[src/rtl/fetch_queue.sv]
// Instruction prefetch queue: issues sequential fetches over a single-outstanding
// req/ack handshake and buffers {pc, instr} pairs for decode, flushing on redirect.
module fetch_queue #(
   parameter int unsigned DEPTH    = 4,
   parameter logic [31:0] RESET_PC = 32'h0000_0000
) (
   input  logic        clk,
   input  logic        reset,
   output logic        mem_req,
   output logic [31:0] mem_addr,
   input  logic        mem_ack,
   input  logic [31:0] mem_rdata,
   input  logic        redirect,
   input  logic [31:0] redirect_pc,
   input  logic        stall,
   output logic        instr_valid,
   output logic [31:0] instr_out,
   output logic [31:0] pc_out
);

   localparam int unsigned PTR_W = (DEPTH > 1) ? $clog2(DEPTH) : 1;
   localparam int unsigned CNT_W = PTR_W + 1;

   typedef enum logic [1:0] {
      S_IDLE  = 2'd0,
      S_WAIT  = 2'd1,
      S_DRAIN = 2'd2
   } state_t;

   state_t             r_state, w_state_nxt;
   logic [PTR_W-1:0]   r_head, r_tail, w_head_nxt, w_tail_nxt;
   logic [CNT_W-1:0]   r_count, w_count_nxt;
   logic [31:0]        r_fetch_pc, w_fetch_pc_nxt;
   logic               w_req_nxt;
   logic [31:0]        w_addr_nxt;
   logic               w_push, w_pop, w_flush, w_bypass;
   logic [31:0]        w_head_pc, w_head_ins;
   logic [31:0]        r_pc_mem  [DEPTH];
   logic [31:0]        r_ins_mem [DEPTH];

   // Next-state, handshake and queue-pointer logic; redirect overrides push and pop
   always_comb begin
      w_state_nxt    = r_state;
      w_req_nxt      = mem_req;
      w_addr_nxt     = mem_addr;
      w_fetch_pc_nxt = r_fetch_pc;
      w_push         = 1'b0;
      w_flush        = redirect;
      w_pop          = (r_count != '0) && !stall && !redirect;

      case (r_state)
         S_IDLE: begin
            if (redirect) begin
               w_fetch_pc_nxt = redirect_pc;
            end else if (r_count < CNT_W'(DEPTH)) begin
               w_req_nxt   = 1'b1;
               w_addr_nxt  = r_fetch_pc;
               w_state_nxt = S_WAIT;
            end
         end
         S_WAIT: begin
            if (mem_ack) begin
               w_req_nxt   = 1'b0;
               w_state_nxt = S_IDLE;
               if (redirect) begin
                  w_fetch_pc_nxt = redirect_pc;
               end else begin
                  w_push         = 1'b1;
                  w_fetch_pc_nxt = r_fetch_pc + 32'd4;
               end
            end else if (redirect) begin
               w_fetch_pc_nxt = redirect_pc;
               w_state_nxt    = S_DRAIN;
            end
         end
         S_DRAIN: begin
            if (redirect) w_fetch_pc_nxt = redirect_pc;
            if (mem_ack) begin
               w_req_nxt   = 1'b0;
               w_state_nxt = S_IDLE;
            end
         end
         default: begin
            w_req_nxt   = 1'b0;
            w_state_nxt = S_IDLE;
         end
      endcase

      if (w_flush) begin
         w_head_nxt  = '0;
         w_tail_nxt  = '0;
         w_count_nxt = '0;
      end else begin
         w_head_nxt  = r_head + PTR_W'(w_pop);
         w_tail_nxt  = r_tail + PTR_W'(w_push);
         w_count_nxt = r_count + CNT_W'(w_push) - CNT_W'(w_pop);
      end

      // A push into an otherwise-empty queue becomes the new head directly
      w_bypass = w_push && (r_tail == w_head_nxt);
      if (w_count_nxt == '0) begin
         w_head_pc  = 32'h0;
         w_head_ins = 32'h0;
      end else if (w_bypass) begin
         w_head_pc  = r_fetch_pc;
         w_head_ins = mem_rdata;
      end else begin
         w_head_pc  = r_pc_mem[w_head_nxt];
         w_head_ins = r_ins_mem[w_head_nxt];
      end
   end

   // Control state and registered outputs
   always_ff @(posedge clk or negedge reset) begin
      if (!reset) begin
         r_state     <= S_IDLE;
         r_head      <= '0;
         r_tail      <= '0;
         r_count     <= '0;
         r_fetch_pc  <= RESET_PC;
         mem_req     <= 1'b0;
         mem_addr    <= RESET_PC;
         instr_valid <= 1'b0;
         instr_out   <= 32'h0;
         pc_out      <= 32'h0;
      end else begin
         r_state     <= w_state_nxt;
         r_head      <= w_head_nxt;
         r_tail      <= w_tail_nxt;
         r_count     <= w_count_nxt;
         r_fetch_pc  <= w_fetch_pc_nxt;
         mem_req     <= w_req_nxt;
         mem_addr    <= w_addr_nxt;
         instr_valid <= (w_count_nxt != '0);
         instr_out   <= w_head_ins;
         pc_out      <= w_head_pc;
      end
   end

   // Entry storage needs no reset; occupancy is tracked by r_count
   always_ff @(posedge clk) begin
      if (w_push) begin
         r_pc_mem[r_tail]  <= r_fetch_pc;
         r_ins_mem[r_tail] <= mem_rdata;
      end
   end

endmodule
[config.mk]
export PLATFORM = ihp-sg13g2
export DESIGN_NAME = fetch_queue
export DESIGN_NICKNAME = d
export VERILOG_FILES = /design/src/rtl/fetch_queue.sv
export SDC_FILE = /design/constraint.sdc
export NUM_CORES = 1
export LEC_CHECK = 0
export BUFFER_PORTS_ARGS = -buffer_cell sg13g2_buf_4
export CORE_MARGIN = 20
export CORE_UTILIZATION = 50
export CTS_CLUSTER_SIZE = 5
export DETAILED_ROUTE_END_ITERATION = 12
export PLACE_DENSITY = 0.73
export SLEW_MARGIN = 5
export SYNTH_ARGS = -nofsm -noshare
export SYNTH_HDL_FRONTEND = slang
export SYNTH_SLANG_ARGS = --single-unit
[constraint.sdc]
create_clock -name clk -period 1.95 [get_ports clk]
set_input_delay 0.195 -clock clk [delete_from_list [all_inputs] [get_ports clk]]
set_output_delay 0.195 -clock clk [all_outputs]
set_load 0.01 [all_outputs]
Word level (Yosys, flattened, before mapping):

Memory sizes are Yosys's and may differ from the RTL's.
Cells that the tools add are included.

* register bits: 139
* RAM bits: 256
* input port bits: 69
* output and inout port bits: 98
* memories: 2

* $add $sub $neg: 5
* order comparisons: 1
* eq/ne operators: 8
* multiplexer cells: 26
* bitwise gates (word level): 1
* reductions and logical operators: 15

Memories
* r_ins_mem: words 4, bits a word 32, read ports 1, clocked after Yosys merged registers in 0, wr ports 1, RTL line 39 `logic [31:0] r_ins_mem [DEPTH];`
* r_pc_mem: words 4, bits a word 32, read ports 1, clocked after Yosys merged registers in 0, wr ports 1, RTL line 38 `logic [31:0] r_pc_mem [DEPTH];`

Operators by type and width (count)
* 32-bit two-way mux: 7
* 32-bit one-hot mux with 2 select lines: 1
* 32-bit by 3-bit adder with 32-bit output, second input constant: 1
* 2-bit two-way mux: 7
* 1-bit two-way mux: 8
* 2-bit != test, second input constant: 3
* 2-bit one-hot mux with 3 select lines: 1
* 3-bit AND reduction: 2
* 3-bit nonzero test: 2
* 2-bit by 1-bit adder with 2-bit output: 2
* 4-bit AND reduction: 1
* 2-bit OR reduction: 2
* 3-bit by 1-bit adder with 3-bit output: 1
* 1-bit logical AND: 3
* 3-bit logical NOT: 1
* 3-bit less-than comparator, second input constant: 1
* 3-bit two-way mux: 1
* 3-bit != test, second input constant: 1
* 3-bit by 1-bit subtractor with 3-bit output: 1
* 2-bit by 1-bit == test with 1-bit output, second input constant: 1
* 2-bit == test: 1
* 2-bit == test, second input constant: 1
* 1-bit logical NOT: 2
* 2-bit logical NOT: 1
* other kinds (4): 4

Logic depth before layout (Yosys ltp):

Gate-level depths: netlist of run 1.

* word-level depth: 9
* mapped depth: 11
* gate-level depth less buffers: 7

Worst setup path before layout of run 1:

No wires, ideal clock.

* kind: input to register
* start: input port mem_ack
* end: register r_fetch_pc[31]
* arrival: 1.319 ns
* path slack: 0.493 ns
* stages on the path: 9
* cells stage by stage: buf_4 -> nand3b_1 -> buf_8 -> nor3_2 -> and4_1 -> buf_8 -> nand3_1 -> mux2_1 -> a221oi_1

* word-level cells in the longest chain between the ends: 2

RTL lines
* start: declaration: RTL line 11 `input logic mem_ack,`
* 32-bit two-way mux: RTL line 62 `if (mem_ack) begin`
* 32-bit one-hot mux with 2 select lines: RTL line 51 `case (r_state)`
* end signal: assignment: RTL line 131 `r_fetch_pc <= w_fetch_pc_nxt;`
* end: declaration: RTL line 33 `logic [31:0] r_fetch_pc, w_fetch_pc_nxt;`

Every way passes these cells.
A chain may end at the register's enable or synchronous reset.

Final worst setup path of run 1:

* start: register r_state[0]
* end: register instr_out[30]

* word-level cells in the longest chain between the ends: 7
* elaborated cells between the ends (all ways): 9
* those cells by class: add/sub (2); eq/ne (1); mux (4); reduce/logical (2)

RTL lines
* start: declaration: RTL line 30 `state_t r_state, w_state_nxt;`
* start signal: assignment: RTL line 127 `r_state <= w_state_nxt;`
* 2-bit by 1-bit == test with 1-bit output (*): RTL line 51
* 1-bit two-way mux (*): RTL line 51
* 3-bit by 1-bit adder with 3-bit output: RTL line 96 `w_count_nxt = r_count + CNT_W'(w_push) - CNT_W'(w_pop);`
* 3-bit by 1-bit subtractor with 3-bit output: RTL line 96
* 3-bit two-way mux: RTL line 89 `if (w_flush) begin`
* 3-bit logical NOT: RTL line 101 `if (w_count_nxt == '0) begin`
* 32-bit two-way mux (*): RTL line 101
* named net w_head_ins[30]: RTL line 37 `logic [31:0] w_head_pc, w_head_ins;`
* end signal: assignment: RTL line 135 `instr_out <= w_head_ins;`
* end: declaration: RTL line 17 `output logic [31:0] instr_out,`

Mark *: on every way through the listed nets, which the timed path passes. The rest lies on a longest branch.

==> results of run 1 <==
## synthesized netlist by cell type (2+ instances only)
cell type	count
xor2_1	14
or2_1	2
buf_2	60
buf_16	4
and2_1	12
nand4_1	10
o21ai_1	29
nor3_1	7
nor2_1	86
nand3_1	12
buf_4	4
a221oi_1	70
and4_2	2
xnor2_1	14
nor4_1	68
buf_8	13
nand2_2	3
mux2_2	5
a21oi_1	26
or3_1	3
a22oi_1	6
mux2_1	351
nor2b_1	69
and4_1	3
dfrbpq_1	395
nand2_1	15
nand2b_1	20
a21o_1	67
inv_1	12
and3_1	2
buf_1	75
## path summary, 6_finish.rpt
kind | from | to | slack, ps | cells after the start
setup / recovery | r_state[0]$_DFFE_PN0P_ | instr_out[30]$_DFF_PN0_ | 120 | 8
hold / removal | redirect_pc[18] | r_fetch_pc[18]$_DFFE_PN0P_ | 30 | 4
setup reg to reg | r_state[0]$_DFFE_PN0P_ | instr_out[30]$_DFF_PN0_ | 120 | 8
hold reg to reg | r_ins_mem[1][12]$_DFFE_PP_ | r_ins_mem[1][12]$_DFFE_PP_ | 310 | 1
max in group asynchronous | reset | mem_req$_DFFE_PN0P_ | 1280 | 4
min in group asynchronous | reset | mem_addr[18]$_DFFE_PN0P_ | 200 | 2
## power by group through the flow
| stage | combinational (mW) | sequential (mW) | clock, mW |
|---|---|---|---|
| 6_report | 2.59 | 13.2 | 10.0 |
| 2_1_floorplan | 1.70 | 13.1 | 0 |
| 4_1_cts | 2.60 | 13.2 | 10.1 |
| 5_1_grt | 2.82 | 13.3 | 10.4 |
| 3_5_place_dp | 2.49 | 13.2 | 0 |
| 3_3_place_gp | 2.45 | 13.2 | 0 |
## state kept, by name, summed over array words and instances, names as in the netlist
register / cells
r_ins_mem: 128
r_pc_mem: 128
instr_out: 32
mem_addr: 32
pc_out: 32
r_fetch_pc: 32
r_count: 3
r_head: 2
r_state: 2
r_tail: 2
instr_valid: 1
mem_req: 1
## final cells by class
| class | instances | area (µm²) | share of cell area |
|---|---|---|---|
| repair buffers | 450 | 5230 | 0.121 |
| inverters | 13 | 72.6 | 0.00168 |
| tie cells | 256 | 1860 | 0.0431 |
| multi-input cells | 899 | 12200 | 0.283 |
| flip-flops and latches | 395 | 19400 | 0.449 |
| clock buffers | 97 | 4380 | 0.102 |
## cell families (layout without fill, tap and decap cells)
kind of cell | after synthesis | count (layout)
AOI/OAI and AO/OA | 198 | 198
other | 1 | 256
muxes | 356 | 356
and+or+nand+nor | 317 | 317
buffers and inverters | 170 | 560
xor gates and xnor gates | 28 | 28
DFF | 395 | 395
## metal layers
layer   wire [µm]  up-vias  GRT usage
Metal3      30300      333      0.160
Metal1          -     6610          -
Metal2      35600     6110      0.248
Metal5         56        -          0
Metal4       2410        7    0.00318
## tightest hold or removal path, cell delays in order
cell and delay [ps]:
buf_4 60, nand2b_1 70, o21ai_1 40, a21oi_1 30
## through the flow
stage          setup slack [ps]  cell area (µm²)  utilization
2_1_floorplan               493            35100            -
3_3_place_gp               2.62            37800        0.579
3_5_place_dp               11.8            37800        0.579
4_1_cts                    40.9            43100        0.660
5_1_grt                    11.3            43100        0.660
6_report                    121            43100        0.660
## what timing repair did
action                                 in CTS  in global routing
hold buffers                               56                  0
pin swaps                                   0                  1
setup buffers                               0                  1
gates resized for setup                     2                  7
endpoints found under the hold margin     184                  0
setup endpoints to repair                   2                 61
==> out/metrics.yaml, run 1 <==
tightest_slew_ps: 489
drc: 0
clock_latency_ps: 400
tap_cells: 0
clkPwrFrac: 0.389
dp_hpwl_um: 49400
hp-class: "input pin to flip-flop"
critPathKind: "flip-flop to flip-flop"
ys_warn_count: 1
clock-sinks: 395
max-cap-violations: 0
syn-instance-count: 1465
hold_viol_final: 0
cp-start-kind: "flip-flop"
synth_compound_area_frac: 0.0730
cpPeakStageDelay_ps: 260
layout-drive-gt1-share: 0.154
initial_utilization: 0.510
final_cells: 2110
post-route-min-period_ps: 1830
clock_tree.root_cell: "buf_8"
syn_area_per_cell_um2: 22.7
post-route-period-util: 0.938
arrival_ps: 2110
antenna_found_initial: 0
firstDrtPassIters: 4
antenna_left: 0
fin_nets: 2180
rsz0062_at_grt: "false"
fin_skew_ps: 6.32
synth_cell_types: 37
path_cells: "nor2b_1, nand4_1, a21o_1, a21oi_1, nor2b_1, buf_1, buf_1, a21o_1"
grt_usage: 0.100
slowest_stage: "dfrbpq_1"
hold_ws_ps: 30.1
synth_top_flop_cell: "dfrbpq_1"
viasPerCell: 6.19
worst-endpoint-required_ps: 2230
grt_pass1_vias: 14000
cp_max_fo: 8
slew_headroom: 0.805
cts-buffers-inserted: 96
status: "finished with violations"
synth-xor-area-share: 0.0122
io_buffers: 166
fmax_mhz: 547
ys_ff_latch: 395
synth-simple-area-share: 0.0872
fanout_violations: 1
drt_iter0_drc: 674
grt_first_pass_wirelength_um: 105000
fin_tns_setup_ps: 0
grt_overflow: 0
die_y_um: 298
syn-cell-area_um2: 33300
synth_comb_area_leader: "multiplexers"
final_cell_mix: "dfrbpq_1 (395), mux2_1 (351), tiehi (256), buf_1 (180), buf_4 (170)"
slew_viol_final: 0
totalWireLength_um: 68300
switchingPower_mw: 4.42
synth_area_leaders: "dfrbpq_1 (58%), mux2_1 (19%), a221oi_1 (3.1%)"
num-fill-cells: 2826
power_frac_seq: 0.510
htreeDepth: 4
cts_tree: "built"
violations: "fanout limit"
syn2layout_area_growth_pct: 29.5
place.gp.congestion: 0.527
yosysTopAreaCellShare: 0.581
cp-end-kind: "flip-flop"
powerDensity_nw_per_um2: 599
crit_buf_inv: 2
irDropWorstVdd_uv: 11100
synth_mux_area_frac: 0.194
combPwrFrac: 0.100
placedCellCount: 1956
antenna_cells: 0
via_count: 13100
synth-seq-area-share: 0.581
p_sw_frac: 0.171
grt_max_degree: 17
cp_top_family: "simple AND/OR/NAND/NOR gates"
p_leak_nw: 1770
cts.path.max_buffers: 3
finalPower_mw: 25.8
die_area_um2: 88800
rows: 67
p_int_mw: 21.4
fp.coreArea_um2: 65300
yosys.area.top_type: "dfrbpq_1"
setup_viol: 0
layout_commonest_cell: "dfrbpq_1"
die_w_um: 298
num_io_pins: 167
post_drt_wl_per_cell_um: 32.4
clkTransAtPathRegs_ps: 20
(Power assumes the default switching activity.)
==> inputs of run 2 (changes only) <==
Settings changed: RECOVER_POWER set to 25.
==> run 2 against run 1 <==
  * Highest routed layer unchanged
  * Cell count is the same
  * Sequential share of layout area is 0.095 points higher
  * The flow still finishes with violations (fanout limit)
  * Global-route usage unchanged
  * Worst hold slack got worse by 0.79 ps
  * Combinational power hardly changed
  * First-iteration DRC count is 1.0% higher
  * Total power hardly changed
  * Register-to-register slack is essentially flat
  * Clock skew about the same
  * Fmax fell by 0.39%
  * Sequential power about the same
  * Final area shrank 0.21%
==> out/metrics.yaml, run 2 (synthesized netlist as in run 1, its figures left out) <==
layout_commonest_cell: "dfrbpq_1"
fin_nets: 2180  # unchanged
fp.coreArea_um2: 65300  # unchanged
hold_viol_final: 0  # unchanged
hp-class: "input pin to flip-flop"
status: "finished with violations"
antenna_left: 0  # unchanged
drc: 0  # unchanged
powerDensity_nw_per_um2: 600  # +0.18%
final_cell_mix: "dfrbpq_1 (395), mux2_1 (351), tiehi (256), buf_1 (194), buf_4 (151)"
slew_headroom: 0.807  # +0.00179
via_count: 13000  # -0.43%
die_y_um: 298  # unchanged
viasPerCell: 6.16  # -0.43%
grt_pass1_vias: 14000  # unchanged
fin_skew_ps: 6.28  # -0.0337 ps
critPathKind: "flip-flop to flip-flop"
num_io_pins: 167  # unchanged
cp-start-kind: "flip-flop"
place.gp.congestion: 0.527  # unchanged
tightest_slew_ps: 484  # -4.49 ps
io_buffers: 166  # unchanged
post-route-period-util: 0.942  # +0.00366
die_w_um: 298  # unchanged
irDropWorstVdd_uv: 11100  # about the same
clock_latency_ps: 410  # about the same
firstDrtPassIters: 5  # +1
cts.path.max_buffers: 3  # unchanged
drt_iter0_drc: 681  # +1.0%
cts-buffers-inserted: 96  # unchanged
top_regs: "r_ins_mem: 128 flops, r_pc_mem: 128 flops"
dp_hpwl_um: 49400  # unchanged
tap_cells: 0  # unchanged
arrival_ps: 2120  # about the same
p_leak_nw: 1770  # about the same
htreeDepth: 4  # unchanged
die_area_um2: 88800  # unchanged
antenna_cells: 0  # unchanged
grt_usage: 0.100  # unchanged
layout-drive-gt1-share: 0.144  # -0.00995
worst-endpoint-required_ps: 2240  # about the same
rows: 67  # unchanged
num-fill-cells: 2835  # +0.32%
post-route-min-period_ps: 1840  # +7.15 ps
grt_first_pass_wirelength_um: 105000  # unchanged
fmax_mhz: 545  # -0.39%
cp-end-kind: "flip-flop"
antenna_found_initial: 0  # unchanged
slew_viol_final: 0  # unchanged
syn2layout_area_growth_pct: 29.2
clock_tree.root_cell: "buf_8"
setup_viol: 0  # unchanged
clkTransAtPathRegs_ps: 20  # about the same
violations: "fanout limit"
finalPower_mw: 25.8  # about the same
grt_max_degree: 17  # unchanged
fanout_violations: 1  # unchanged
fin_tns_setup_ps: 0  # unchanged
grt_overflow: 0  # unchanged
initial_utilization: 0.510  # unchanged
post_drt_wl_per_cell_um: 32.4  # about the same
cts_tree: "built"
max-cap-violations: 0  # unchanged
totalWireLength_um: 68400  # about the same
clock-sinks: 395  # unchanged
cp_max_fo: 8  # unchanged
rsz0062_at_grt: "false"
## run 2: cell count changes in the layout (fill, tap and decap cells not counted), sizes merged
cell         before  now
dlygate4sd2       0    7
buf             491  484
## run 2: layer usage
metal,vias up,wire [µm],global-route usage
Metal5,-,7,0
Metal3,297,30400,0.160
Metal1,6608,-,-
Metal2,6094,35800,0.248
Metal4,5,2160,0.00318
## run 2: metrics by stage
stage	cell area [µm²]	hold WS [ps]	utilization	instances	setup slack, ps
4_1_cts	43100	0.928	0.660	2109	40.9
3_5_place_dp	37800	307	0.579	1956	11.8
5_1_grt	43000	2.60	0.659	2110	11.3
6_report	43000	29.3	0.659	2110	114
2_1_floorplan	35100	291	-	1720	493
3_3_place_gp	37800	306	0.579	1955	2.62
## run 2: area by class of cell
| class | instances | area (µm²) | area share |
|---|---|---|---|
| clock buffers | 97 | 4380 | 0.102 |
| inverters | 13 | 72.6 | 0.00169 |
| repair buffers | 450 | 5130 | 0.119 |
| multi-input cells | 899 | 12200 | 0.284 |
| tie cells | 256 | 1860 | 0.0432 |
| flip-flops and latches | 395 | 19400 | 0.450 |
## run 2: path summary, 6_finish.rpt
check / from / endpoint / slack (ps) / depth (start not counted)
max: r_count[0]$_DFF_PN0_ / pc_out[5]$_DFF_PN0_ / 110 / 9
min: redirect_pc[18] / r_fetch_pc[18]$_DFFE_PN0P_ / 30 / 4
max reg2reg: r_count[0]$_DFF_PN0_ / pc_out[5]$_DFF_PN0_ / 110 / 9
min reg2reg: r_ins_mem[1][12]$_DFFE_PP_ / r_ins_mem[1][12]$_DFFE_PP_ / 310 / 1
max in group asynchronous: reset / mem_req$_DFFE_PN0P_ / 870 / 4
min in group asynchronous: reset / mem_addr[18]$_DFFE_PN0P_ / 500 / 2
## run 2: worst max-delay path, cell delays in order, from the launching register on
cell,delay [ps]
dfrbpq_1,220
nor3_1,230
o21ai_1,140
a21o_1,200
inv_1,230
buf_8,160
buf_1,190
a221oi_1,90
nor4_1,160
a21o_1,110
## run 2: repair_timing
action | CTS | global route
pin swaps | 0 | 1
setup buffers | 0 | 1
hold buffers | 56 | 0
hold endpoints to repair | 184 | 0
resized for setup | 2 | 7
endpoints found under the setup margin | 2 | 61
## run 2: power breakdown
part           total, mW  switching [mW]  internal (mW)
Clock               10.1            2.89           7.16
Combinational       2.58            1.05           1.53
Sequential          13.2           0.487           12.7
Total               25.8            4.42           21.4
==> inputs of run 3 (changes only) <==
Settings changed: ABC_AREA set to 1.
==> run 3 against run 2 <==
  * The run still ends with fanout limit unresolved
  * Largest power group unchanged
  * Total power rose by 22%
  * Highest routed layer unchanged
  * Synthesized cell count rose by 40%
  * Flip-flop and latch count did not move
  * Cell count rose by 30%
  * Die area fell by 0.69%
  * Global-route usage rose by 0.42 points
  * Synthesized area fell by 0.80%
  * Register-to-register slack improved by 80 ps
  * First-iteration DRC count rose by 25%
  * Critical path depth rose by 3
  * Sequential power rose by 17%
==> out/metrics.yaml, run 3 <==
post-route-min-period_ps: 1750  # -83.6 ps
yosys.area.top_type: "dfrbpq_1"
clock_latency_ps: 400  # about the same
cp_top_family: "simple AND/OR/NAND/NOR gates"
cp-start-kind: "flip-flop"
fin_skew_ps: 6.45  # +0.163 ps
die_area_um2: 88200  # -0.69%
num-fill-cells: 3101  # +9.4%
post_drt_wl_per_cell_um: 26.2  # -19%
io_buffers: 166  # unchanged
syn2layout_area_growth_pct: 30.7
ys_warn_count: 1  # unchanged
slew_viol_final: 0  # unchanged
drc: 0  # unchanged
hold_viol_final: 0  # unchanged
num_io_pins: 167  # unchanged
synth_comb_area_leader: "compound AO/OA/AOI/OAI gates"
yosysTopAreaCellShare: 0.586  # +0.00467
fin_nets: 2805  # +29%
post-route-period-util: 0.899  # -0.0429
path_cells: "nor3_2, nor2b_2, nand2_1, nand3_1, buf_4, buf_8, buf_2, buf_1, nor2_1, nor3_1, o21ai_1, a21oi_1"
grt_usage: 0.105  # +0.00423
cts_tree: "built"
layout_commonest_cell: "o21ai_1"
yosys-top-cells-count: "o21ai_1 (439), nand2_1 (415), dfrbpq_1 (395)"
initial_utilization: 0.508  # -0.00217
crit_buf_inv: 4  # +1
slew_headroom: 0.866  # +0.0594
synth_compound_area_frac: 0.172  # +0.0993
antenna_cells: 0  # unchanged
tightest_slew_ps: 336  # -149 ps
cpPeakStageDelay_ps: 230  # about the same
rsz0062_at_grt: "false"
max-cap-violations: 0  # unchanged
grt_max_degree: 17  # unchanged
fmax_mhz: 571  # +4.8%
clock-sinks: 395  # unchanged
grt_pass1_vias: 16000  # +14%
fin_tns_setup_ps: 0  # unchanged
fanout_violations: 1  # unchanged
violations: "fanout limit"
cts.path.max_buffers: 3  # unchanged
rows: 67  # unchanged
place.gp.congestion: 0.537  # +1.8%
final_cells: 2735  # +30%
grt_first_pass_wirelength_um: 111000  # +5.8%
htreeDepth: 4  # unchanged
syn-cell-area_um2: 33000  # -0.80%
totalWireLength_um: 71600  # +4.7%
clock_tree.root_cell: "buf_8"
dp_hpwl_um: 53300  # +7.7%
drt_iter0_drc: 851  # +25%
placedCellCount: 2589  # +32%
synthMostInstantiatedCell: "o21ai_1"
antenna_left: 0  # unchanged
tap_cells: 0  # unchanged
synth-seq-area-share: 0.586  # +0.00467
viasPerCell: 5.81  # -5.7%
arrival_ps: 2010  # -110 ps
via_count: 15900  # +22%
cp_max_fo: 8  # unchanged
fp.coreArea_um2: 65000  # -0.37%
syn_area_per_cell_um2: 16.1  # -29%
cp-end-kind: "flip-flop"
ys_ff_latch: 395  # unchanged
syn-instance-count: 2049  # +40%
critPathKind: "flip-flop to flip-flop"
grt_overflow: 0  # unchanged
final_cell_mix: "o21ai_1 (439), nand2_1 (415), dfrbpq_1 (395), tiehi (256), buf_1 (226)"
worst-endpoint-required_ps: 2210  # -30 ps
firstDrtPassIters: 5  # unchanged
synth_mux_area_frac: 0  # -0.194
synth_cell_types: 31  # -16%
die_w_um: 297  # -0.35%
antenna_found_initial: 0  # unchanged
clkTransAtPathRegs_ps: 20  # about the same
layout-drive-gt1-share: 0.117  # -0.0271
cts-buffers-inserted: 96  # unchanged
die_y_um: 297  # -0.35%
hp-class: "input pin to flip-flop"
synth_top_flop_cell: "dfrbpq_1"
synth-xor-area-share: 0.00396  # -0.00825
finalPower_mw: 31.5  # +22%
synth-simple-area-share: 0.168  # +0.0806
p_leak_nw: 1690  # -4.7%
synth_area_leaders: "dfrbpq_1 (59%), o21ai_1 (12%), nand2_1 (9.1%)"
top_regs: "r_ins_mem: 128 flops, r_pc_mem: 128 flops"
powerDensity_nw_per_um2: 730  # +22%
slowest_stage: "dfrbpq_1"
status: "finished with violations"
setup_viol: 0  # unchanged
irDropWorstVdd_uv: 31100  # +180%
## run 3: layer usage
layer	global-route usage	wire length [µm]	vias up
Metal3	0.167	31400	406
Metal1	-	-	8199
Metal4	0.00285	2580	7
Metal5	0	75	-
Metal2	0.259	37500	7289
## run 3: path summary, 6_finish.rpt
path | to | slack [ps] | from | depth (start not counted)
min in group asynchronous | r_fetch_pc[31]$_DFFE_PN0P_ | 340 | reset | 2
worst max-delay path | pc_out[12]$_DFF_PN0_ | 200 | r_count[1]$_DFF_PN0_ | 12
max in group asynchronous | pc_out[7]$_DFF_PN0_ | 1080 | reset | 4
worst min-delay path | r_fetch_pc[15]$_DFFE_PN0P_ | 40 | redirect_pc[15] | 3
worst max register to register | pc_out[12]$_DFF_PN0_ | 200 | r_count[1]$_DFF_PN0_ | 12
worst min register to register | r_pc_mem[2][10]$_DFFE_PP_ | 290 | r_pc_mem[2][10]$_DFFE_PP_ | 2
## run 3: cell families after synthesis
family	Yosys count
AND/OR/NAND/NOR	721
XOR/XNOR	9
flip-flops	395
other	1
buffers and inverters	306
AO/OA/AOI/OAI	617
## run 3: what timing repair did
action,4_1_cts,5_1_grt
setup buffers,0,2
hold buffers,47,0
endpoints found under the setup margin,0,37
hold endpoints to repair,48,0
gates resized for setup,0,4
## run 3: area by class of cell
class / instances / area [µm²] / area share
Inverter: 160 / 885 / 0.0205
Clock buffer: 97 / 4380 / 0.101
Sequential cell: 395 / 19400 / 0.448
Tie cell: 256 / 1860 / 0.0430
Timing Repair Buffer: 480 / 5340 / 0.124
Multi-Input combinational cell: 1347 / 11400 / 0.263
## run 3: worst register-to-register path, stage delays in order, from the launching register on
cell	delay (ps)
dfrbpq_1	230
nor3_2	70
nor2b_2	110
nand2_1	100
nand3_1	120
buf_4	160
buf_8	100
buf_2	130
buf_1	180
nor2_1	60
nor3_1	130
o21ai_1	110
a21oi_1	110
## run 3: through the flow
stage | setup slack [ps] | util | area (µm²) | hold WS (ps)
floorplan | 560 | - | 34900 | 268
CTS | 81.1 | 0.665 | 43200 | 1.84
global placement | 172 | 0.586 | 38100 | 278
detailed placement | 99.0 | 0.586 | 38100 | 281
global route | 31.9 | 0.664 | 43200 | 4.63
finish | 197 | 0.664 | 43200 | 39.9
## run 3: power by group
part	total, mW	internal, mW	switching, mW
clock network	10.0	7.16	2.88
logic	5.98	2.47	3.51
registers	15.5	14.6	0.946
total	31.5	24.2	7.33
